<file path="config.mk">
export PLATFORM = ihp-sg13g2
export DESIGN_NAME = load_align_unit
export DESIGN_NICKNAME = d
export VERILOG_FILES = /design/src/rtl/load_pkg.sv /design/src/rtl/load_extend.sv /design/src/rtl/load_align_unit.sv
export SDC_FILE = /design/constraint.sdc
export NUM_CORES = 1
export LEC_CHECK = 0
export BUFFER_PORTS_ARGS = -buffer_cell sg13g2_buf_2
export CAP_MARGIN = 20
export CORE_MARGIN = 20
export CORE_UTILIZATION = 54
export DETAILED_ROUTE_END_ITERATION = 10
export GPL_TIMING_DRIVEN = 0
export HOLD_SLACK_MARGIN = 0.05
export PLACE_DENSITY = 0.82
export SYNTH_ARGS = -nofsm -noshare
export SYNTH_HDL_FRONTEND = slang
export SYNTH_HIERARCHICAL = 1
export SYNTH_SLANG_ARGS = --single-unit
</file>
<file path="constraint.sdc">
create_clock -name clk -period 3.42 [get_ports clk]
set_clock_uncertainty 0.05 [all_clocks]
set_input_delay 0.684 -clock clk [delete_from_list [all_inputs] [get_ports clk]]
set_output_delay 0.684 -clock clk [all_outputs]
set_load 0.005 [all_outputs]
</file>
<file path="src/rtl/load_pkg.sv">
// Shared types and helpers for the MEM-stage load unit.
// LOAD_MISALIGN_EN adds the second-read state used by spanning accesses.
package load_pkg;

  typedef enum logic [2:0] {
    OP_LB  = 3'b000,
    OP_LH  = 3'b001,
    OP_LW  = 3'b010,
    OP_LD  = 3'b011,
    OP_LBU = 3'b100,
    OP_LHU = 3'b101,
    OP_LWU = 3'b110
  } load_op_e;

  typedef enum logic [2:0] {
    ST_IDLE   = 3'd0,
    ST_ISSUE0 = 3'd1,
    ST_CAP0   = 3'd2,
`ifdef LOAD_MISALIGN_EN
    ST_CAP1   = 3'd4,
`endif
    ST_RESP   = 3'd3
  } load_state_e;

  // Access size in bytes: 1, 2, 4 or 8 from the low two op bits.
  function automatic logic [3:0] op_size_bytes(input logic [2:0] op);
    return 4'd1 << op[1:0];
  endfunction

endpackage

</file>
<file path="src/rtl/load_extend.sv">
// Extracts the addressed byte/half/word/double from a two-word window and
// sign- or zero-extends it to XLEN.
module load_extend
  import load_pkg::*;
#(
  parameter int unsigned XLEN = 32
) (
  input  logic [2*XLEN-1:0]         dword_i,
  input  logic [$clog2(XLEN/8)-1:0] off_i,
  input  logic [2:0]                op_i,
  output logic [XLEN-1:0]           result_o
);

  logic [XLEN-1:0] shifted;
  logic [XLEN-1:0] keep;
  logic            msb;

  always_comb begin
    shifted = XLEN'(dword_i >> {off_i, 3'b000});
    keep    = '1;
    msb     = 1'b0;
    case (op_size_bytes(op_i))
      4'd1: begin keep = XLEN'(8'hFF);         msb = shifted[7];  end
      4'd2: begin keep = XLEN'(16'hFFFF);      msb = shifted[15]; end
      4'd4: begin keep = XLEN'(32'hFFFF_FFFF); msb = shifted[31]; end
      default: ;
    endcase
    // op bit 2 selects the unsigned variants
    result_o = (shifted & keep) | (~keep & {XLEN{msb & ~op_i[2]}});
  end

endmodule

</file>
<file path="src/rtl/load_align_unit.sv">
// Sequenced MEM-stage load unit: one or two aligned reads, extract, extend.
// Define LOAD_MISALIGN_EN to support loads that span two memory words.
module load_align_unit
  import load_pkg::*;
#(
  parameter int unsigned XLEN   = 32,
  parameter int unsigned ADDR_W = 32
) (
  input  logic              clk,
  input  logic              rst,
  input  logic              req_valid,
  output logic              req_ready,
  input  logic [ADDR_W-1:0] req_addr,
  input  logic [2:0]        req_op,
  input  logic [4:0]        req_tag,
  output logic              mem_rd_en,
  output logic [ADDR_W-1:0] mem_addr,
  input  logic [XLEN-1:0]   mem_rdata,
  output logic              resp_valid,
  input  logic              resp_ready,
  output logic [XLEN-1:0]   resp_data,
  output logic [4:0]        resp_tag,
  output logic              resp_fault
);

  localparam int unsigned NBYTES = XLEN / 8;
  localparam int unsigned OFF_W  = $clog2(NBYTES);
`ifdef LOAD_MISALIGN_EN
  localparam bit MISALIGN_EN = 1'b1;
`else
  localparam bit MISALIGN_EN = 1'b0;
`endif

  function automatic logic op_legal(input logic [2:0] op);
    case (op)
      OP_LB, OP_LH, OP_LW, OP_LBU, OP_LHU: op_legal = 1'b1;
      OP_LD, OP_LWU:                       op_legal = (XLEN == 64);
      default:                             op_legal = 1'b0;
    endcase
  endfunction

  function automatic logic spans(input logic [OFF_W-1:0] off, input logic [2:0] op);
    return (5'(off) + 5'(op_size_bytes(op))) > 5'(NBYTES);
  endfunction

  load_state_e       state_q, state_d;
  logic [OFF_W-1:0]  off_q, off_d;
  logic [2:0]        op_q, op_d;
  logic [4:0]        tag_q, tag_d;
  logic [XLEN-1:0]   w0_q, w0_d;
  logic              rd_en_q, rd_en_d;
  logic [ADDR_W-1:0] mem_addr_q, mem_addr_d;
  logic              resp_valid_q, resp_valid_d;
  logic [XLEN-1:0]   resp_data_q, resp_data_d;
  logic [4:0]        resp_tag_q, resp_tag_d;
  logic              resp_fault_q, resp_fault_d;
  logic              fin;
  logic              span_req;
  logic [XLEN-1:0]   w0, w1, ext_data;

  assign span_req = spans(req_addr[OFF_W-1:0], req_op);

  // The word being captured this cycle feeds extraction directly.
  assign w0 = (state_q == ST_CAP0) ? mem_rdata : w0_q;
`ifdef LOAD_MISALIGN_EN
  logic span_cur;
  assign span_cur = spans(off_q, op_q);
  assign w1       = (state_q == ST_CAP1) ? mem_rdata : '0;
`else
  assign w1 = '0;
`endif

  load_extend #(.XLEN(XLEN)) u_extend (
    .dword_i  ({w1, w0}),
    .off_i    (off_q),
    .op_i     (op_q),
    .result_o (ext_data)
  );

  always_ff @(posedge clk or posedge rst) begin
    if (rst) begin
      state_q      <= ST_IDLE;
      off_q        <= '0;
      op_q         <= '0;
      tag_q        <= '0;
      w0_q         <= '0;
      rd_en_q      <= 1'b0;
      mem_addr_q   <= '0;
      resp_valid_q <= 1'b0;
      resp_data_q  <= '0;
      resp_tag_q   <= '0;
      resp_fault_q <= 1'b0;
    end else begin
      state_q      <= state_d;
      off_q        <= off_d;
      op_q         <= op_d;
      tag_q        <= tag_d;
      w0_q         <= w0_d;
      rd_en_q      <= rd_en_d;
      mem_addr_q   <= mem_addr_d;
      resp_valid_q <= resp_valid_d;
      resp_data_q  <= resp_data_d;
      resp_tag_q   <= resp_tag_d;
      resp_fault_q <= resp_fault_d;
    end
  end

  always_comb begin
    state_d      = state_q;
    off_d        = off_q;
    op_d         = op_q;
    tag_d        = tag_q;
    w0_d         = w0_q;
    rd_en_d      = 1'b0;
    mem_addr_d   = mem_addr_q;
    resp_valid_d = resp_valid_q;
    resp_data_d  = resp_data_q;
    resp_tag_d   = resp_tag_q;
    resp_fault_d = resp_fault_q;
    fin          = 1'b0;
    case (state_q)
      ST_IDLE: begin
        if (req_valid) begin
          off_d = req_addr[OFF_W-1:0];
          op_d  = req_op;
          tag_d = req_tag;
          if (!op_legal(req_op) || (span_req && !MISALIGN_EN)) begin
            state_d      = ST_RESP;
            resp_valid_d = 1'b1;
            resp_data_d  = '0;
            resp_tag_d   = req_tag;
            resp_fault_d = 1'b1;
          end else begin
            state_d    = ST_ISSUE0;
            rd_en_d    = 1'b1;
            mem_addr_d = {req_addr[ADDR_W-1:OFF_W], OFF_W'(0)};
          end
        end
      end
      ST_ISSUE0: begin
        state_d = ST_CAP0;
`ifdef LOAD_MISALIGN_EN
        // Second read goes out while the first word is being captured.
        if (span_cur) begin
          rd_en_d    = 1'b1;
          mem_addr_d = mem_addr_q + ADDR_W'(NBYTES);
        end
`endif
      end
      ST_CAP0: begin
        w0_d = mem_rdata;
`ifdef LOAD_MISALIGN_EN
        if (span_cur) state_d = ST_CAP1;
        else          fin     = 1'b1;
`else
        fin = 1'b1;
`endif
      end
`ifdef LOAD_MISALIGN_EN
      ST_CAP1: fin = 1'b1;
`endif
      ST_RESP: begin
        if (resp_ready) begin
          state_d      = ST_IDLE;
          resp_valid_d = 1'b0;
        end
      end
      default: state_d = ST_IDLE;
    endcase
    if (fin) begin
      state_d      = ST_RESP;
      resp_valid_d = 1'b1;
      resp_data_d  = ext_data;
      resp_tag_d   = tag_q;
      resp_fault_d = 1'b0;
    end
  end

  assign req_ready  = (state_q == ST_IDLE);
  assign mem_rd_en  = rd_en_q;
  assign mem_addr   = mem_addr_q;
  assign resp_valid = resp_valid_q;
  assign resp_data  = resp_data_q;
  assign resp_tag   = resp_tag_q;
  assign resp_fault = resp_fault_q;

endmodule

</file>
<file path="ihp-sg13g2_excerpts/config.mk">
# Excerpt of ihp-sg13g2/config.mk
# The design's config.mk overrides what is set with ?=.
export DONT_USE_CELLS += \
sg13g2_lgcp_1 \
sg13g2_sighold \
sg13g2_slgcp_1 \
sg13g2_dfrbp_2
export CORE_MARGIN ?= 17.5
export PLACE_DENSITY ?= 0.65
export MIN_ROUTING_LAYER    ?= Metal2
export MAX_ROUTING_LAYER    ?= Metal5
</file>
<file path="ihp-sg13g2_excerpts/tech.lef">
# Excerpt of ihp-sg13g2/lef/sg13g2_tech.lef
LAYER Metal1
  TYPE ROUTING ;
  DIRECTION HORIZONTAL ;
  PITCH 0.42 ;
  WIDTH 0.16 ;
END Metal1
LAYER Metal2
  TYPE ROUTING ;
  DIRECTION VERTICAL ;
  PITCH 0.48 ;
  WIDTH 0.20 ;
END Metal2
LAYER Metal3
  TYPE ROUTING ;
  DIRECTION HORIZONTAL ;
  PITCH 0.42 ;
  WIDTH 0.20 ;
END Metal3
LAYER Metal4
  TYPE ROUTING ;
  DIRECTION VERTICAL ;
  PITCH 0.48 ;
  WIDTH 0.20 ;
END Metal4
LAYER Metal5
  TYPE ROUTING ;
  DIRECTION HORIZONTAL ;
  PITCH 0.42 ;
  WIDTH 0.20 ;
END Metal5
# Excerpt of ihp-sg13g2/lef/sg13g2_stdcell.lef
SITE CoreSite
  CLASS CORE ;
  SIZE 0.48 BY 3.78 ;
END CoreSite
</file>
<file path="ihp-sg13g2_excerpts/setRC.tcl">
# Excerpt of ihp-sg13g2/setRC.tcl
# Resistance in kohm and capacitance in pF, per um of wire. Final timing uses extracted values instead.
set_layer_rc -layer Metal2 -resistance 2.53519E-03 -capacitance 1.69121E-04
set_layer_rc -layer Metal3 -resistance 1.54329E-03 -capacitance 1.82832E-04
set_layer_rc -layer Metal4 -resistance 6.31424E-04 -capacitance 1.66454E-04
set_layer_rc -layer Metal5 -resistance 6.84051E-04 -capacitance 8.57431E-05
set_wire_rc -signal -resistance 2.07259E-03 -capacitance 1.73072E-04
set_wire_rc -clock -resistance 2.48603E-03 -capacitance 1.44812E-04
</file>
<file path="ihp-sg13g2_excerpts/cells.lib">
/* Parts of the Liberty data used for synthesis and timing (excerpt, values as in the source).
   Cells: for some kinds of gate, the type with the most instances after synthesis of run 1. It also
   covers part of the worst setup path after layout of run 1. Some of that path's arcs have their
   delay table, with only the index points near the path's slews and loads. Of an arc's conditions,
   only those that set its delay on the path are kept. Other cells, attributes and tables are
   omitted. */
/* ihp-sg13g2/lib/sg13g2_stdcell_typ_1p20V_25C.lib */
library (sg13g2_stdcell_typ_1p20V_25C) {
  delay_model : table_lookup;
  capacitive_load_unit (1,pf);
  leakage_power_unit : "1pW";
  time_unit : "1ns";
  voltage_unit : "1V";
  nom_temperature : 25;
  nom_voltage : 1.2;
  operating_conditions (sg13g2_stdcell_typ_1p20V_25C) {
    process : 1;
    temperature : 25;
    voltage : 1.2;
  }
  lu_table_template (TIMING_DELAY_7x7ds1) {
    variable_1 : input_net_transition;
    variable_2 : total_output_net_capacitance;
  }
  cell (sg13g2_a21o_1) {
    area : 12.7008;
    pin (X) {
      direction : "output";
      function : "((A1*A2)+B1)";
      timing () {
        related_pin : "A2";
        timing_sense : positive_unate;
        timing_type : combinational;
        when : "!B1";
        cell_fall (TIMING_DELAY_7x7ds1) {
          index_1 ("0.0186, 0.0966, 0.174");
          index_2 ("0.001, 0.0234");
          values ( \
            "0.100553, 0.165033", \
            "0.131804, 0.196942", \
            "0.153553, 0.220067" \
          );
        }
      }
    }
    pin (A1) {
      direction : "input";
      capacitance : 0.00271758;
    }
    pin (A2) {
      direction : "input";
      capacitance : 0.00280734;
    }
    pin (B1) {
      direction : "input";
      capacitance : 0.00263163;
    }
  }
  cell (sg13g2_buf_1) {
    area : 7.2576;
    pin (X) {
      direction : "output";
      function : "A";
      timing () {
        related_pin : "A";
        timing_sense : positive_unate;
        timing_type : combinational;
        cell_rise (TIMING_DELAY_7x7ds1) {
          index_1 ("0.0186, 0.0966, 0.174");
          index_2 ("0.039, 0.0648");
          values ( \
            "0.158891, 0.230819", \
            "0.192875, 0.26469", \
            "0.214343, 0.286279" \
          );
        }
        cell_fall (TIMING_DELAY_7x7ds1) {
          index_1 ("0.0186, 0.0966");
          index_2 ("0.001, 0.0234, 0.039, 0.0648");
          values ( \
            "0.0526983, 0.107891, 0.142774, 0.200168", \
            "0.0854813, 0.142136, 0.177085, 0.234525" \
          );
        }
      }
    }
    pin (A) {
      direction : "input";
      capacitance : 0.00226339;
    }
  }
  cell (sg13g2_dfrbpq_1) {
    area : 48.9888;
    cell_leakage_power : 510.516;
    pin (Q) {
      direction : "output";
      function : "IQ";
      timing () {
        related_pin : "CLK";
        timing_sense : non_unate;
        timing_type : rising_edge;
        cell_rise (TIMING_DELAY_7x7ds1) {
          index_1 ("0.0186, 0.0966, 0.174");
          index_2 ("0.0234, 0.039");
          values ( \
            "0.221556, 0.264872", \
            "0.259702, 0.303134", \
            "0.28525, 0.328671" \
          );
        }
      }
    }
    pin (CLK) {
      direction : "input";
      capacitance : 0.00276968;
    }
    pin (D) {
      direction : "input";
      capacitance : 0.00141962;
    }
    pin (RESET_B) {
      direction : "input";
      capacitance : 0.00508666;
    }
    ff (IQ,IQN) {
      clear : "RESET_B'";
      clocked_on : "CLK";
      next_state : "D";
    }
  }
  cell (sg13g2_mux2_1) {
    area : 18.144;
    cell_leakage_power : 246.339;
    pin (X) {
      direction : "output";
      function : "(!S*A0)+(S*A1)";
    }
    pin (A0) {
      direction : "input";
      capacitance : 0.00278055;
    }
    pin (A1) {
      direction : "input";
      capacitance : 0.00288461;
    }
    pin (S) {
      direction : "input";
      capacitance : 0.00505031;
    }
  }
  cell (sg13g2_mux2_2) {
    area : 19.9584;
    pin (X) {
      direction : "output";
      function : "(!S*A0)+(S*A1)";
      timing () {
        related_pin : "A0";
        timing_sense : positive_unate;
        timing_type : combinational;
        cell_fall (TIMING_DELAY_7x7ds1) {
          index_1 ("0.0186, 0.0966");
          index_2 ("0.001, 0.0468");
          values ( \
            "0.117344, 0.205617", \
            "0.150593, 0.239095" \
          );
        }
      }
    }
    pin (A0) {
      direction : "input";
      capacitance : 0.00277208;
    }
    pin (A1) {
      direction : "input";
      capacitance : 0.00287527;
    }
    pin (S) {
      direction : "input";
      capacitance : 0.00504218;
    }
  }
  cell (sg13g2_nand2_1) {
    area : 7.2576;
    cell_leakage_power : 81.2456;
    pin (Y) {
      direction : "output";
      function : "!(A*B)";
      timing () {
        related_pin : "A";
        timing_sense : negative_unate;
        timing_type : combinational;
        cell_rise (TIMING_DELAY_7x7ds1) {
          index_1 ("0.0186, 0.0966, 0.174");
          index_2 ("0.001, 0.0234");
          values ( \
            "0.022718, 0.0868603", \
            "0.0437056, 0.129513", \
            "0.0541793, 0.163308" \
          );
        }
      }
    }
    pin (A) {
      direction : "input";
      capacitance : 0.00288593;
    }
    pin (B) {
      direction : "input";
      capacitance : 0.00297812;
    }
  }
  cell (sg13g2_o21ai_1) {
    area : 9.072;
    pin (Y) {
      direction : "output";
      function : "!((A1+A2)*B1)";
      timing () {
        related_pin : "B1";
        timing_sense : negative_unate;
        timing_type : combinational;
        when : "(!A1 * A2)";
        cell_fall (TIMING_DELAY_7x7ds1) {
          index_1 ("0.0186, 0.0966");
          index_2 ("0.001, 0.0234, 0.039");
          values ( \
            "0.0305325, 0.125421, 0.189685", \
            "0.0513187, 0.164905, 0.230136" \
          );
        }
      }
    }
    pin (A1) {
      direction : "input";
      capacitance : 0.00337155;
    }
    pin (A2) {
      direction : "input";
      capacitance : 0.0033406;
    }
    pin (B1) {
      direction : "input";
      capacitance : 0.00320963;
    }
  }
}
</file>
== Word level (Yosys, flattened, before mapping) ==
Index checks and enable logic that the tools add are counted.

* Bits in registers: 115
* Input bits: 76
* Output and inout port bits: 73
* Word-level logic and storage cells: 81

* $add $sub $neg: 1
* Magnitude comparators: 1
* Equality and inequality tests: 14
* Shift-type cells: 3
* Muxes and demuxes: 30
* Bitwise operators: 7
* Reductions and logical operators: 14

{| class="wikitable"
|+ Operators by type and width
! kind !! count
|-
| 32-bit two-way mux || 5
|-
| 32-bit bitwise AND || 2
|-
| 32-bit one-hot mux with 2 select lines || 1
|-
| 32-bit NOT || 1
|-
| 32-bit bitwise OR || 1
|-
| 32-bit by 5-bit >> shifter with 32-bit output || 1
|-
| 5-bit two-way mux || 4
|-
| 1-bit two-way mux || 13
|-
| 3-bit one-hot mux with 4 select lines || 1
|-
| 3-bit by 2-bit == test with 1-bit output, second input constant || 3
|-
| 3-bit two-way mux || 3
|-
| 3-bit AND reduction || 3
|-
| 1-bit by 2-bit left shift with 4-bit output, first input constant || 2
|-
| 3-bit by 1-bit == test with 1-bit output, second input constant || 2
|-
| 3-bit == test, second input constant || 2
|-
| 3-bit zero test || 2
|-
| 2-bit nonzero test || 3
|-
| 2-bit by 4-bit adder with 5-bit output || 1
|-
| 5-bit by 3-bit > comparator with 1-bit output, second input constant || 1
|-
| 5-bit OR reduction || 1
|-
| 4-bit by 1-bit == test with 1-bit output, second input constant || 1
|-
| 4-bit by 2-bit == test with 1-bit output, second input constant || 1
|-
| 4-bit by 3-bit == test with 1-bit output, second input constant || 1
|-
| 4-bit AND reduction || 1
|-
| 13 further kinds || 14
|}

== Longest topological paths before layout ==
Gate-level depths: netlist of run 1.

* Depth after elaboration: 11
* Depth in mapped cells: 10
* Gate-level depth less buffers: 7

== Hierarchy ==
Netlist of run 1, hierarchy kept.

{| class="wikitable"
|+ By module, submodules not included
! module !! instances !! cells each !! area an instance (um^2) !! seq. area each (um^2)
|-
| load_align_unit || 1 || 357 || 8327.9 || 5584.7
|-
| load_extend || 1 || 93 || 1994.0 || 0.0
|}

== Worst setup path after synthesis of run 1 ==
OpenSTA, ideal clock, no wires.

* Path kind: input-to-reg
* From: in mem_rdata[31]
* To: reg resp_data_q[21] (netlist: resp_data[21])
* Setup time: 123 ps
* Data arrival time: 1479 ps
* Required time: 3247 ps
* Path slack: 1767 ps
* Cell stages on the path: 7
* Path buffers: 1
* Path through: mux2_1 mux4_1 mux2_2 buf_8 a21o_1 nand2_1 o21ai_1

* Word-level cells in the longest chain between the ends: 7

{| class="wikitable"
|+ Ends and longest elaborated chain
! what !! RTL line !! RTL
|-
| start: declaration || load_align_unit.sv:18 || <nowiki>input logic [XLEN-1:0] mem_rdata,</nowiki>
|-
| 32-bit two-way mux || - ||
|-
| 32-bit by 5-bit >> shifter with 32-bit output || load_extend.sv:19 || <nowiki>shifted = XLEN'(dword_i >> {off_i, 3'b000});</nowiki>
|-
| 1-bit one-hot mux with 3 select lines || load_extend.sv:22 || <nowiki>case (op_size_bytes(op_i))</nowiki>
|-
| 1-bit bitwise AND || load_extend.sv:29 || <nowiki>result_o = (shifted & keep) | (~keep & {XLEN{msb & ~op_i[2]}});</nowiki>
|-
| 32-bit bitwise AND || load_extend.sv:29 ||
|-
| 32-bit bitwise OR || load_extend.sv:29 ||
|-
| net ext_data[21] || load_align_unit.sv:59 || <nowiki>logic [XLEN-1:0] w0, w1, ext_data;</nowiki>
|-
| 32-bit two-way mux || load_align_unit.sv:170 || <nowiki>if (fin) begin</nowiki>
|-
| end signal: assignment || load_align_unit.sv:102 || <nowiki>resp_data_q <= resp_data_d;</nowiki>
|-
| end: declaration || load_align_unit.sv:54 || <nowiki>logic [XLEN-1:0] resp_data_q, resp_data_d;</nowiki>
|}

The timed path passes the listed nets, and every way through them passes these cells.
A chain may end at the register's enable or synchronous reset.

== Worst setup path in the final report of run 1 ==
* From: reg state_q[0]
* To: reg resp_data_q[30] (netlist: resp_data[30])

* Word-level cells in the longest chain between the ends: 8
* Elaborated cells between the ends (all ways): 15
* Those cells by class: eq/ne (1); shift (1); mux (4); bitwise (4); reduce/logical (5)

{| class="wikitable"
|+ Ends and longest elaborated chain
! what !! RTL line !! RTL
|-
| start: declaration || load_align_unit.sv:46 || <nowiki>load_state_e state_q, state_d;</nowiki>
|-
| start signal: assignment || load_align_unit.sv:94 || <nowiki>state_q <= state_d;</nowiki>
|-
| 3-bit by 2-bit == test with 1-bit output || load_align_unit.sv:64 || <nowiki>assign w0 = (state_q == ST_CAP0) ? mem_rdata : w0_q;</nowiki>
|-
| 32-bit two-way mux || - ||
|-
| net w0[23] || load_align_unit.sv:59 ||
|-
| 32-bit by 5-bit >> shifter with 32-bit output || load_extend.sv:19 ||
|-
| 1-bit one-hot mux with 3 select lines || load_extend.sv:22 ||
|-
| 1-bit bitwise AND || load_extend.sv:29 ||
|-
| 32-bit bitwise AND || load_extend.sv:29 ||
|-
| 32-bit bitwise OR || load_extend.sv:29 ||
|-
| net ext_data[30] || load_align_unit.sv:59 ||
|-
| 32-bit two-way mux || load_align_unit.sv:170 ||
|}

The timed path passes the listed nets, and every way through them passes these cells.

== The excerpt's cells in the synthesized netlist of run 1 ==
{| class="wikitable"
|+ Instances and area
! library cell !! count !! area of all instances (um^2)
|-
| dfrbpq_1 || 114 || 5584.7
|-
| mux2_1 || 70 || 1270.1
|-
| nand2_1 || 68 || 493.5
|-
| o21ai_1 || 37 || 335.7
|-
| a21o_1 || 26 || 330.2
|-
| buf_1 || 15 || 108.9
|-
| mux2_2 || 1 || 20.0
|-
| other types (19) || 119 || 2178.9
|-
| all cells || 450 || 10321.9
|}

== Worst setup path after layout of run 1, arc by arc ==
Extracted parasitics: loads include the wires, and delays are computed at the effective capacitance, not at the whole load.

* Path kind: reg-to-reg
* Launch clock arrival: 0.4177 ns

{| class="wikitable"
|+ Arcs
! library cell !! timing arc !! edge in and out !! wire delay to the input (ns) !! input transition (ns) !! load capacitance (pF) !! arc delay (ns) !! arrival at the output (ns)
|-
| dfrbpq_1 || CLK -> Q || rise -> rise || 0.0000 || 0.0340 || 0.0301 || 0.2476 || 0.6652
|-
| nand2b_1 || A_N -> Y || rise -> rise || 0.0001 || 0.1276 || 0.0089 || 0.1173 || 0.7826
|-
| buf_2 || A -> X || rise -> rise || 0.0001 || 0.0637 || 0.0184 || 0.1045 || 0.8872
|-
| buf_1 || A -> X || rise -> rise || 0.0001 || 0.0488 || 0.0400 || 0.1742 || 1.0615
|-
| buf_2 || A -> X || rise -> rise || 0.0000 || 0.1679 || 0.0202 || 0.1462 || 1.2077
|-
| mux2_1 || S -> X || rise -> fall || 0.0002 || 0.0554 || 0.0256 || 0.2255 || 1.4334
|-
| mux4_1 || A2 -> X || fall -> fall || 0.0003 || 0.0967 || 0.0056 || 0.2183 || 1.6520
|-
| mux2_2 || A0 -> X || fall -> fall || 0.0000 || 0.0461 || 0.0326 || 0.1895 || 1.8415
|-
| buf_8 || A -> X || fall -> fall || 0.0008 || 0.0834 || 0.0123 || 0.0979 || 1.9402
|-
| buf_1 || A -> X || fall -> fall || 0.0002 || 0.0224 || 0.0271 || 0.1177 || 2.0581
|-
| a21o_1 || A2 -> X || fall -> fall || 0.0002 || 0.0898 || 0.0087 || 0.1513 || 2.2096
|-
| nand2_1 || A -> Y || fall -> rise || 0.0001 || 0.0430 || 0.0045 || 0.0405 || 2.2502
|-
| o21ai_1 || B1 -> Y || rise -> fall || 0.0000 || 0.0492 || 0.0049 || 0.0563 || 2.3066
|}

* Data arrival time: 2.3066 ns
* Required time: 3.6601 ns
* Path slack: 1.3535 ns

==> results of run 1 <==
-- worst max path at each step --
stage,endpoint,slack (ns),cells past startpoint
final,resp_data[30],1.35,12
after global routing,resp_data[22],1.23,12
after CTS,resp_data[30],1.37,12
after detailed placement,resp_data[30],1.39,12
after global placement,resp_data[21],-0.1,2
after floorplan,mem_addr[10],0.52,1
-- synth_stat cells (all sizes together), types with 3 or more instances --
master,n,area (um^2)
inv,10,54.43
o21ai,37,335.7
and2,17,154.2
nand3,3,27.22
a21oi,5,45.36
a22oi,6,65.09
dfrbpq,114,5585
mux4,34,1295
nand2b,10,90.72
nand2,69,504.4
a21o,26,330.2
nor2,4,32.66
buf,38,446.3
mux2,71,1290
-- sequential cells by signal, indices dropped and copies added, names as in the netlist --
name	count
resp_tag	5
state_q	2
resp_data	32
off_q	2
mem_addr	30
tag_q	5
mem_rd_en	1
w0_q	32
resp_fault	1
resp_valid	1
op_q	3
-- metrics by stage --
step / instances / util (%) / hold WS [ns]
global placement: 646 / 65.89 / 0.2298
detailed placement: 693 / 67.77 / 0.2373
floorplan: 500 / - / 0.2151
CTS: 756 / 72.88 / 0.2465
finish: 757 / 72.92 / 0.2449
global route: 757 / 72.92 / 0.2601
-- cell usage in the layout, fill, tap and decap left out, drive strengths merged --
| master | count |
|---|---|
| mux4 | 34 |
| nand3 | 3 |
| o21ai | 37 |
| a221oi | 1 |
| and2 | 17 |
| nand2b | 10 |
| a21oi | 5 |
| or2 | 1 |
| nand2 | 69 |
| a22oi | 6 |
| mux2 | 71 |
| inv | 24 |
| buf | 281 |
| nor3 | 2 |
| tielo | 51 |
| a21o | 26 |
| dfrbpq | 114 |
| nor2b | 1 |
| nor2 | 4 |
-- worst min-delay path, stage by stage (launching register included) --
cell and delay, ns:
dfrbpq_1 0.18, nand2_1 0.04, o21ai_1 0.05
-- area by class of cell --
class / instances / area share, %
clock buffers: 49 / 6.444
inverters: 10 / 0.4096
multi-input cells: 287 / 31.82
repair buffers: 194 / 12.59
clock inverters: 14 / 0.5734
flip-flops and latches: 114 / 42.02
plain buffers: 38 / 3.358
tie cells: 51 / 2.785
-- report_power, final --
group | switching, mW | total, mW | internal (mW)
sequential | 0.189 | 2.87 | 2.68
clock | 0.421 | 1.13 | 0.705
combinational | 1.08 | 2.43 | 1.35
-- routing by layer --
layer   vias up  global-route usage (%)  share of wire (%)
Metal1     2286                       -                  -
Metal2     2003                   24.60                 54
Metal3       97                   14.90                 43
Metal4        3                  0.3875                3.4
Metal5        -                       0               0.16
-- cells by family (layout without fill, tap and decap cells) --
logic type / count (synthesis) / after routing / synth area share (%)
AO/OA/AOI/OAI: 75 / 75 / 7.662
buffers and inverters: 48 / 305 / 4.852
flip-flops: 114 / 114 / 54.11
multiplexers: 105 / 105 / 25.05
other: 1 / 51 / 0.07031
AND/OR/NAND/NOR: 107 / 107 / 8.262
==> out/summary.txt, run 1 <==
Placed cell area -> 12,350 um^2
Sequential Area -> 5585 um^2
Setup Buffers After CTS -> 0
H-tree levels -> 5
Fin crit share -> 60.42%
Status -> finished with violations
R2R Path Start -> state_q[0]
Number of DRC markers in iteration 0 -> 231
DRC -> 0
Reg2reg end -> resp_data[30]
Critical path launch point -> state_q[0]
Max Cap Viol -> 0
Num CTS Buffers -> 49
Metal2 Routed Length -> 12,400 um
Footprint of the multi-input gates -> 4229 um^2
Violated checks -> max-fanout violations
Max Fclk -> 483.9 MHz
Routed wire length -> 23,030 um
Setup TNS -> 0 ns
Die X -> 178.3 um
# Taps -> 0
Post_cts resized -> 0
Syn Area/Cell -> 22.94 um^2
Worst hold path class -> reg -> reg
Core footprint -> 18,230 um^2
Sequential share of the synthesized area -> 54.11%
Max-fanout violation count -> 1
Slew @ Worst Pin -> 0.4052 ns
GRT overflow -> 0
Hold depth -> 2
Post-DP HPWL -> 18,020 um
First-pass GRT wire length -> 34,340 um
Final setup viols -> 0
DRT Pass-1 Iters -> 4
CP Data Required Time -> 3.66 ns
I/O pin count -> 149
Post-route design area -> 13,290 um^2
Die Ht -> 178.3 um
Critical path class -> reg -> reg
Peak VDD IR -> 5401 uV
Largest net degree at the start of global routing -> 17
Initial antenna violation count -> 0
Dpl ws -> 1.391 ns
Power density over cell area -> 483.5 nW/um^2
CTS Buffer Depth -> 3
ANT cells -> 0
RSZ-0062 raised after global routing -> no
Routed wl Metal3 -> 9795 um
Largest delay contributor family on the critical path -> buffers and inverters
Synth warn -> 4
CTS clk-pin slew, worst paths -> 0.04 ns
DR WL Metal4 -> 793 um
Final Hold Violating Endpoints -> 0
Area grow syn2layout -> 28.76%
Slew headroom -> 83.84%
Hold Startpoint -> resp_data[31]
Total number of vias -> 4,389
Main synth FF type -> dfrbpq_1
Clk sinks -> 114
PortBufs -> 146
Die area -> 31,770 um^2
Worst Hold Endpoint -> resp_data[31]
Bufs and invs on worst path -> 5
Nets -> 821
Cts hold-fix bufs -> 0
CTS tree -> built
Lkg Pwr -> 405.0 nW
Crit-path cells -> nand2b_1 > buf_2 > buf_1 > buf_2 > mux2_1 > mux4_1 > mux2_2 > buf_8 > buf_1 > a21o_1 > nand2_1 > o21ai_1
Slew Limit Fails -> 0
Crit end category -> flop
Fill count -> 813
Crit path DAT -> 2.31 ns
Slowest cell on the critical path -> dfrbpq_1
Worst setup margin -> 1.354 ns
Starting Density -> 56.64%
Vias in the first global route -> 4,807
Mapped Area -> 10,320 um^2
Reg2reg setup slack -> 1.35 ns
Tmin final -> 2.066 ns
Clock Latency Late Sink -> 0.42 ns
Root Driver -> buf_4
Total track usage -> 9.682%
Avg WL per Cell -> 30.42 um
Yosys cell types -> 26
Reg2Reg Depth -> 12
CP Launch Type -> flop
Critical-path maximum fanout -> 8
Total power -> 6.426 mW
Critical Path Max Stage Delay -> 0.25 ns
Final ANT Viol Nets -> 0
Rows -> 35
Seq cells post-synth -> 114
Layout cell share with drive strength beyond 1 -> 29.33%
Vias/cell -> 5.798
RePlAce Congestion -> 0.5607
Syn Inst Count -> 450
No activity file was read; power rests on OpenSTA's default activity.
==> run 2, diff against run 1 <==
--- a/config.mk
+++ b/config.mk
@@ -5,14 +5,15 @@
 export SDC_FILE = /design/constraint.sdc
 export NUM_CORES = 1
 export LEC_CHECK = 0
+export ABC_AREA = 1
 export BUFFER_PORTS_ARGS = -buffer_cell sg13g2_buf_2
 export CAP_MARGIN = 20
 export CORE_MARGIN = 20
-export CORE_UTILIZATION = 54
+export CORE_UTILIZATION = 49
 export DETAILED_ROUTE_END_ITERATION = 10
 export GPL_TIMING_DRIVEN = 0
 export HOLD_SLACK_MARGIN = 0.05
-export PLACE_DENSITY = 0.82
+export PLACE_DENSITY = 0.78
 export SYNTH_ARGS = -nofsm -noshare
 export SYNTH_HDL_FRONTEND = slang
 export SYNTH_HIERARCHICAL = 1
==> constraint.sdc (replaced) <==
create_clock -name clk -period 1.9 [get_ports clk]
set_clock_uncertainty 0.05 [all_clocks]
set_input_delay 0.38 -clock clk [delete_from_list [all_inputs] [get_ports clk]]
set_output_delay 0.38 -clock clk [all_outputs]
set_load 0.005 [all_outputs]
==> run 2 against run 1 <==
Against the previous run:
- sequential power grew 78%
- power up 98%
- clock power rose to 3.1 times the previous value
- final cell count up 30%
- count of clock-buffer cells in the layout unchanged
- worst hold slack lost 0.11 ns
- flip-flop and latch count is the same
- register-to-register slack got worse by 1.2 ns
- worst setup slack worse by 1.2 ns
- synthesized cell count increased by 50%
- largest power group unchanged
- final area increased by 6.6%
- the run still ends with max-fanout violations unresolved
- global-route usage grew 0.24 points
- critical endpoint is now resp_data[31]
- largest cell class unchanged
==> out/summary.txt, run 2 <==
Cell with the most instances after synthesis -> nand2_1
Vias/cell -> 5.543 (-4.4%)
Synth area leaders -> dfrbpq_1, nand2_1, o21ai_1, mux2_1, nand3_1
Final Hold Violating Endpoints -> 0 (unchanged)
Starting Density -> 51.30% (-5.3 points)
Most common cell after layout, fill and taps aside -> nand2_1
Rows -> 37 (+5.7%)
CP Launch Type -> flop
Status -> finished with violations
Area fraction of the dominant cell type after synthesis -> 53.35% (-0.76 points)
Sequential Area -> 5588 um^2 (about the same)
Tmin final -> 1.781 ns (-0.2855 ns)
Mapped Area -> 10,470 um^2 (+1.4%)
Crit end category -> flop
Critical path launch point -> state_q[1]
Total power -> 12.69 mW (+98%)
Most frequent cells in the layout -> nand2_1, buf_2, dfrbpq_1
Final ANT Viol Nets -> 0 (unchanged)
CTS Buffer Depth -> 3 (unchanged)
Critical path class -> reg -> reg
Post-synth top area cell -> dfrbpq_1
R2R Path Start -> state_q[1]
Die Ht -> 186.2 um (+4.4%)
Seq cells post-synth -> 114 (unchanged)
Critical Path Max Stage Delay -> 0.20 ns (-0.05 ns)
Fill count -> 1,004 (+23%)
Fin crit share -> 93.73% (+33 points)
Vias in the first global route -> 5,663 (+18%)
Clock Latency Late Sink -> 0.37 ns (-0.05 ns)
Slew Limit Fails -> 0 (unchanged)
Total track usage -> 9.919% (+0.24 points)
Initial antenna violation count -> 0 (unchanged)
Footprint of the multi-input gates -> 4028 um^2 (-4.8%)
Peak VDD IR -> 15,400 uV (+190%)
Slew @ Worst Pin -> 0.2464 ns (-0.1588 ns)
Num CTS Buffers -> 49 (unchanged)
Routed wire length -> 25,270 um (+9.7%)
Max-fanout violation count -> 1 (unchanged)
# Taps -> 0 (unchanged)
Lkg Pwr -> 496.4 nW (+23%)
Max Cap Viol -> 0 (unchanged)
Largest delay contributor family on the critical path -> simple AND/OR/NAND/NOR gates
Crit-path cells -> inv_1 > nor2_2 > buf_2 > buf_4 > buf_4 > buf_8 > mux2_1 > nand2_2 > nand3_1 > nand3_1 > nand2_1 > nand2_2 > buf_4 > nand2_1 > nand2_1 > nand2_1
Slew headroom -> 90.17% (+6.3 points)
Power density over cell area -> 895.5 nW/um^2 (+85%)
DRT Pass-1 Iters -> 4 (unchanged)
Area grow syn2layout -> 35.37%
Slowest cell on the critical path -> dfrbpq_2
Nets -> 1,047 (+28%)
Worst hold path class -> in -> reg
I/O pin count -> 149 (unchanged)
Yosys cell types -> 22 (-15%)
Die area -> 34,660 um^2 (+9.1%)
PortBufs -> 146 (unchanged)
Post-DP HPWL -> 19,720 um (+9.4%)
CP dominant cell by count -> nand2_1
RePlAce Congestion -> 0.5908 (+5.4%)
Sequential share of the synthesized area -> 53.35% (-0.76 points)
Placed instance count -> 914 (+32%)
Number of DRC markers in iteration 0 -> 409 (+77%)
Avg WL per Cell -> 25.71 um (-15%)
Layout cell share with drive strength beyond 1 -> 25.13% (-4.2 points)
Largest net degree at the start of global routing -> 17 (unchanged)
First-pass GRT wire length -> 38,480 um (+12%)
GRT overflow -> 0 (unchanged)
Syn Area/Cell -> 15.56 um^2 (-32%)
Reg2reg setup slack -> 0.12 ns (-1.23 ns)
Max Fclk -> 561.5 MHz (+16%)
Final Non-Filler Cells -> 983 (+30%)
Critical-path maximum fanout -> 8 (unchanged)
Root Driver -> buf_8
CTS clk-pin slew, worst paths -> 0.02 ns (-0.02 ns)
Final setup viols -> 0 (unchanged)
Core footprint -> 20,410 um^2 (+12%)
CTS tree -> built
Crit path DAT -> 1.97 ns (-0.34 ns)
Hold Startpoint -> req_addr[5]
CP Data Required Time -> 2.09 ns (-1.57 ns)
Synth warn -> 4 (unchanged)
Syn Inst Count -> 673 (+50%)
Clk sinks -> 114 (unchanged)
Violated checks -> max-fanout violations
Most common library cells after synthesis -> nand2_1, dfrbpq_1, o21ai_1
Die X -> 186.2 um (+4.4%)
ANT cells -> 0 (unchanged)
Bufs and invs on worst path -> 6 (+1)
H-tree levels -> 5 (unchanged)
Total number of vias -> 5,449 (+24%)
DRC -> 0 (unchanged)
Main synth FF type -> dfrbpq_1
[run 2: per-layer routing]
metal,global-route usage [%],routed length (um),vias up
Metal1,-,-,2846
Metal2,24.32,12760,2427
Metal3,16.17,11530,172
Metal4,0.07837,985,4
Metal5,0,3,-
[run 2: what timing repair did]
| action | CTS | global route |
|---|---|---|
| pin swaps | 0 | 3 |
| endpoints found under the setup margin | 30 | 25 |
| hold buffers | 0 | 0 |
| setup buffers | 1 | 5 |
| gates cloned | 0 | 0 |
| gates resized for setup | 7 | 8 |
[run 2: final timing paths]
path,to,depth (start not counted)
setup / recovery,resp_data[31],16
hold / removal,mem_addr[5],3
setup reg to reg,resp_data[31],16
hold reg to reg,mem_addr[27],2
max in group asynchronous,w0_q[2],6
min in group asynchronous,resp_data[31],3
[run 2: tightest hold or removal path: cells and delay by family]
kind | cells | cell delay (ns)
buf+inv | 2 | 0.09
compound gates | 1 | 0.05
[run 2: cell families (layout without fill, tap and decap cells)]
logic type,count (synthesis),count (layout),synth area share [%]
mux,36,36,6.239
compound gates,119,119,10.43
buf+inv,118,394,8.146
flops,114,114,53.35
other cells,1,35,0.06933
simple gates,285,285,21.77
[run 2: cell type report]
type / instances / share of cell area, %
Tie cell: 35 / 1.792
Inverter: 71 / 2.842
Clock inverter: 14 / 0.5377
Clock buffer: 49 / 10.61
Timing Repair Buffer: 213 / 13.14
Buffer: 47 / 3.226
Sequential cell: 114 / 39.43
Multi-Input combinational cell: 440 / 28.42
[run 2: where the power goes]
part	internal (mW)	switching (mW)
combinational	1.78	2.31
clock	2.51	0.990
sequential	4.79	0.308
[run 2: per-stage QoR]
step                      util (%)  hold WS [ns]  cell area, um^2  setup TNS, ns  setup slack, ns
after detailed placement     61.18        0.2300            12480         -6.920          -0.4712
after CTS                    69.09        0.1174            14100              0          0.01786
after global placement       59.01        0.2278            12040         -16.27          -0.1771
after global routing         69.44        0.1137            14170        -0.2491         -0.04035
after floorplan                  -        0.2180            10720              0           0.2631
final                        69.44        0.1377            14170              0           0.1191
==> run 3, diff against run 2 <==
--- a/config.mk
+++ b/config.mk
@@ -9,11 +9,11 @@
 export BUFFER_PORTS_ARGS = -buffer_cell sg13g2_buf_2
 export CAP_MARGIN = 20
 export CORE_MARGIN = 20
-export CORE_UTILIZATION = 49
+export CORE_UTILIZATION = 40
 export DETAILED_ROUTE_END_ITERATION = 10
 export GPL_TIMING_DRIVEN = 0
 export HOLD_SLACK_MARGIN = 0.05
-export PLACE_DENSITY = 0.78
+export PLACE_DENSITY = 0.65
 export SYNTH_ARGS = -nofsm -noshare
 export SYNTH_HDL_FRONTEND = slang
 export SYNTH_HIERARCHICAL = 1
==> run 3 against run 2 <==
Against the previous run:
- the run still ends with max-fanout violations unresolved
- first-iteration DRC count fell by 40%
- wire length grew 1.4%
- worst setup slack worse by 0.041 ns
- core utilization fell by 14 points
- final cell count increased by 0.61%
- non-clock buffer count increased by 6
==> out/summary.txt, run 3 (same netlist as run 2, synthesis figures left out) <==
Status -> finished with violations
Violated checks -> max-fanout violations
Initial antenna violation count -> 0 (unchanged)
Slew Limit Fails -> 0 (unchanged)
Clock Latency Late Sink -> 0.37 ns (about the same)
GRT overflow -> 0 (unchanged)
Sequential Area -> 5587 um^2 (about the same)
Rows -> 42 (+14%)
CTS clk-pin slew, worst paths -> 0.02 ns (about the same)
Critical path class -> reg -> reg
Die Ht -> 201.8 um (+8.4%)
CP Launch Type -> flop
Critical-path maximum fanout -> 8 (unchanged)
Final Hold Violating Endpoints -> 0 (unchanged)
H-tree levels -> 5 (unchanged)
Max Fclk -> 548.9 MHz (-2.2%)
Core footprint -> 25,600 um^2 (+25%)
Root Driver -> buf_8
PortBufs -> 146 (unchanged)
Final Non-Filler Cells -> 989 (+0.61%)
Metal3 Usage GRT -> 14.52% (-1.6 points)
# Taps -> 0 (unchanged)
Vias in the first global route -> 5,711 (+0.85%)
Cts hold-fix bufs -> 0 (unchanged)
Num CTS Buffers -> 49 (unchanged)
Total track usage -> 8.387% (-1.5 points)
DRC -> 0 (unchanged)
Post-DP HPWL -> 20,140 um (+2.1%)
Most common cell after layout, fill and taps aside -> nand2_1
Die X -> 201.8 um (+8.4%)
Number of DRC markers in iteration 0 -> 244 (-40%)
Largest net degree at the start of global routing -> 17 (unchanged)
ANT cells -> 0 (unchanged)
Nets -> 1,053 (+0.57%)
Routed wire length -> 25,630 um (+1.4%)
CTS Buffer Depth -> 3 (unchanged)
Layout cell share with drive strength beyond 1 -> 24.97% (-0.15 points)
Fin crit share -> 95.88% (+2.1 points)
First-pass GRT wire length -> 39,070 um (+1.6%)
CP Data Required Time -> 2.10 ns (about the same)
Die area -> 40,720 um^2 (+17%)
Final ANT Viol Nets -> 0 (unchanged)
Metal4 GRT Util -> 0.04304% (-0.035 points)
GR peak layer -> Metal2
CP dominant cell by count -> nand2_1
Power density over cell area -> 894.6 nW/um^2 (-0.10%)
Setup TNS -> 0 ns (unchanged)
Critical Path Max Stage Delay -> 0.25 ns (+0.05 ns)
Fill count -> 1,465 (+46%)
Max Cap Viol -> 0 (unchanged)
Crit path DAT -> 2.02 ns (+0.05 ns)
Area grow syn2layout -> 35.74%
Bufs and invs on worst path -> 5 (-1)
Slew headroom -> 89.66% (-0.52 points)
Crit-path cells -> inv_1 > nor2_2 > buf_8 > buf_4 > buf_2 > buf_2 > mux2_1 > o21ai_1 > nand2_1 > nand3_1 > nand2_1 > nand2_1 > nand2_1
Placed instance count -> 915 (+0.11%)
Slew @ Worst Pin -> 0.2594 ns (+0.01296 ns)
Footprint of the multi-input gates -> 4030 um^2 (about the same)
Vias/cell -> 5.399 (-2.6%)
CTS tree -> built
Peak VDD IR -> 14,470 uV (-6.1%)
Slowest cell on the critical path -> mux2_1
Max-fanout violation count -> 1 (unchanged)
Worst hold path class -> in -> reg
Lkg Pwr -> 808.3 nW (+63%)
Crit end category -> flop
Avg WL per Cell -> 25.92 um (+0.81%)
DRT Pass-1 Iters -> 4 (unchanged)
Starting Density -> 40.89% (-10 points)
Total number of vias -> 5,340 (-2.0%)
RePlAce Congestion -> 0.5880 (-0.47%)
Metal2 Usage GRT -> 19.49% (-4.8 points)
Most frequent cells in the layout -> nand2_1, buf_2, dfrbpq_1
Tmin final -> 1.822 ns (+0.04084 ns)
I/O pin count -> 149 (unchanged)
Clk sinks -> 114 (unchanged)
Reg2reg setup slack -> 0.08 ns (-0.04 ns)
Final setup viols -> 0 (unchanged)
Largest delay contributor family on the critical path -> buffers and inverters
==> run 3: changes by cell type in the layout (fill, tap and decap cells not counted), sizes merged <==
cell / change
buf: +6
==> run 3: worst paths after layout <==
path / start / end / cells past startpoint
setup / recovery: state_q[1] / resp_data[17] / 13
hold / removal: resp_ready / state_q[0] / 2
setup reg to reg: state_q[1] / resp_data[17] / 13
hold reg to reg: resp_valid / resp_valid / 2
max in group asynchronous: rst / mem_addr[16] / 7
min in group asynchronous: rst / resp_data[9] / 3
==> run 3: metal layers <==
metal	wire length, um	part of all wire (%)
Metal2	13050	51
Metal4	382	1.5
Metal3	12200	48
Metal5	0	0
==> run 3: layout make-up <==
cell class              instances  share of cell area (%)
plain buffers                  47                   3.384
clock buffers                  49                   10.58
clock inverters                14                  0.5363
multi-input cells             440                   28.36
flip-flops and latches        114                   39.31
tie cells                      35                   1.788
repair buffers                219                   13.20
inverters                      71                   2.835
==> run 3: what timing repair did <==
item	4_1_cts	5_1_grt
setup buffers	0	11
resized for setup	6	6
setup endpoints to repair	30	28
pin swaps	0	6
==> run 3: power breakdown <==
group | switching [mW] | internal (mW)
clock network | 0.975 | 2.51
registers | 0.308 | 4.79
logic | 2.33 | 1.80
==> run 3: stage by stage <==
stage / power [mW] / utilization (%) / hold WS (ns) / setup WS, ns / cell area, um^2
2_1_floorplan: 7.514 / - / 0.2180 / 0.2631 / 10720
6_report: 12.71 / 55.50 / 0.1254 / 0.07822 / 14210
5_1_grt: 13.41 / 55.50 / 0.1094 / -0.01709 / 14210
3_5_place_dp: 9.074 / 48.79 / 0.2324 / -0.2748 / 12490
3_3_place_gp: 8.839 / 47.03 / 0.2265 / -0.2184 / 12040
4_1_cts: 12.63 / 55.04 / 0.1139 / 0.01139 / 14090
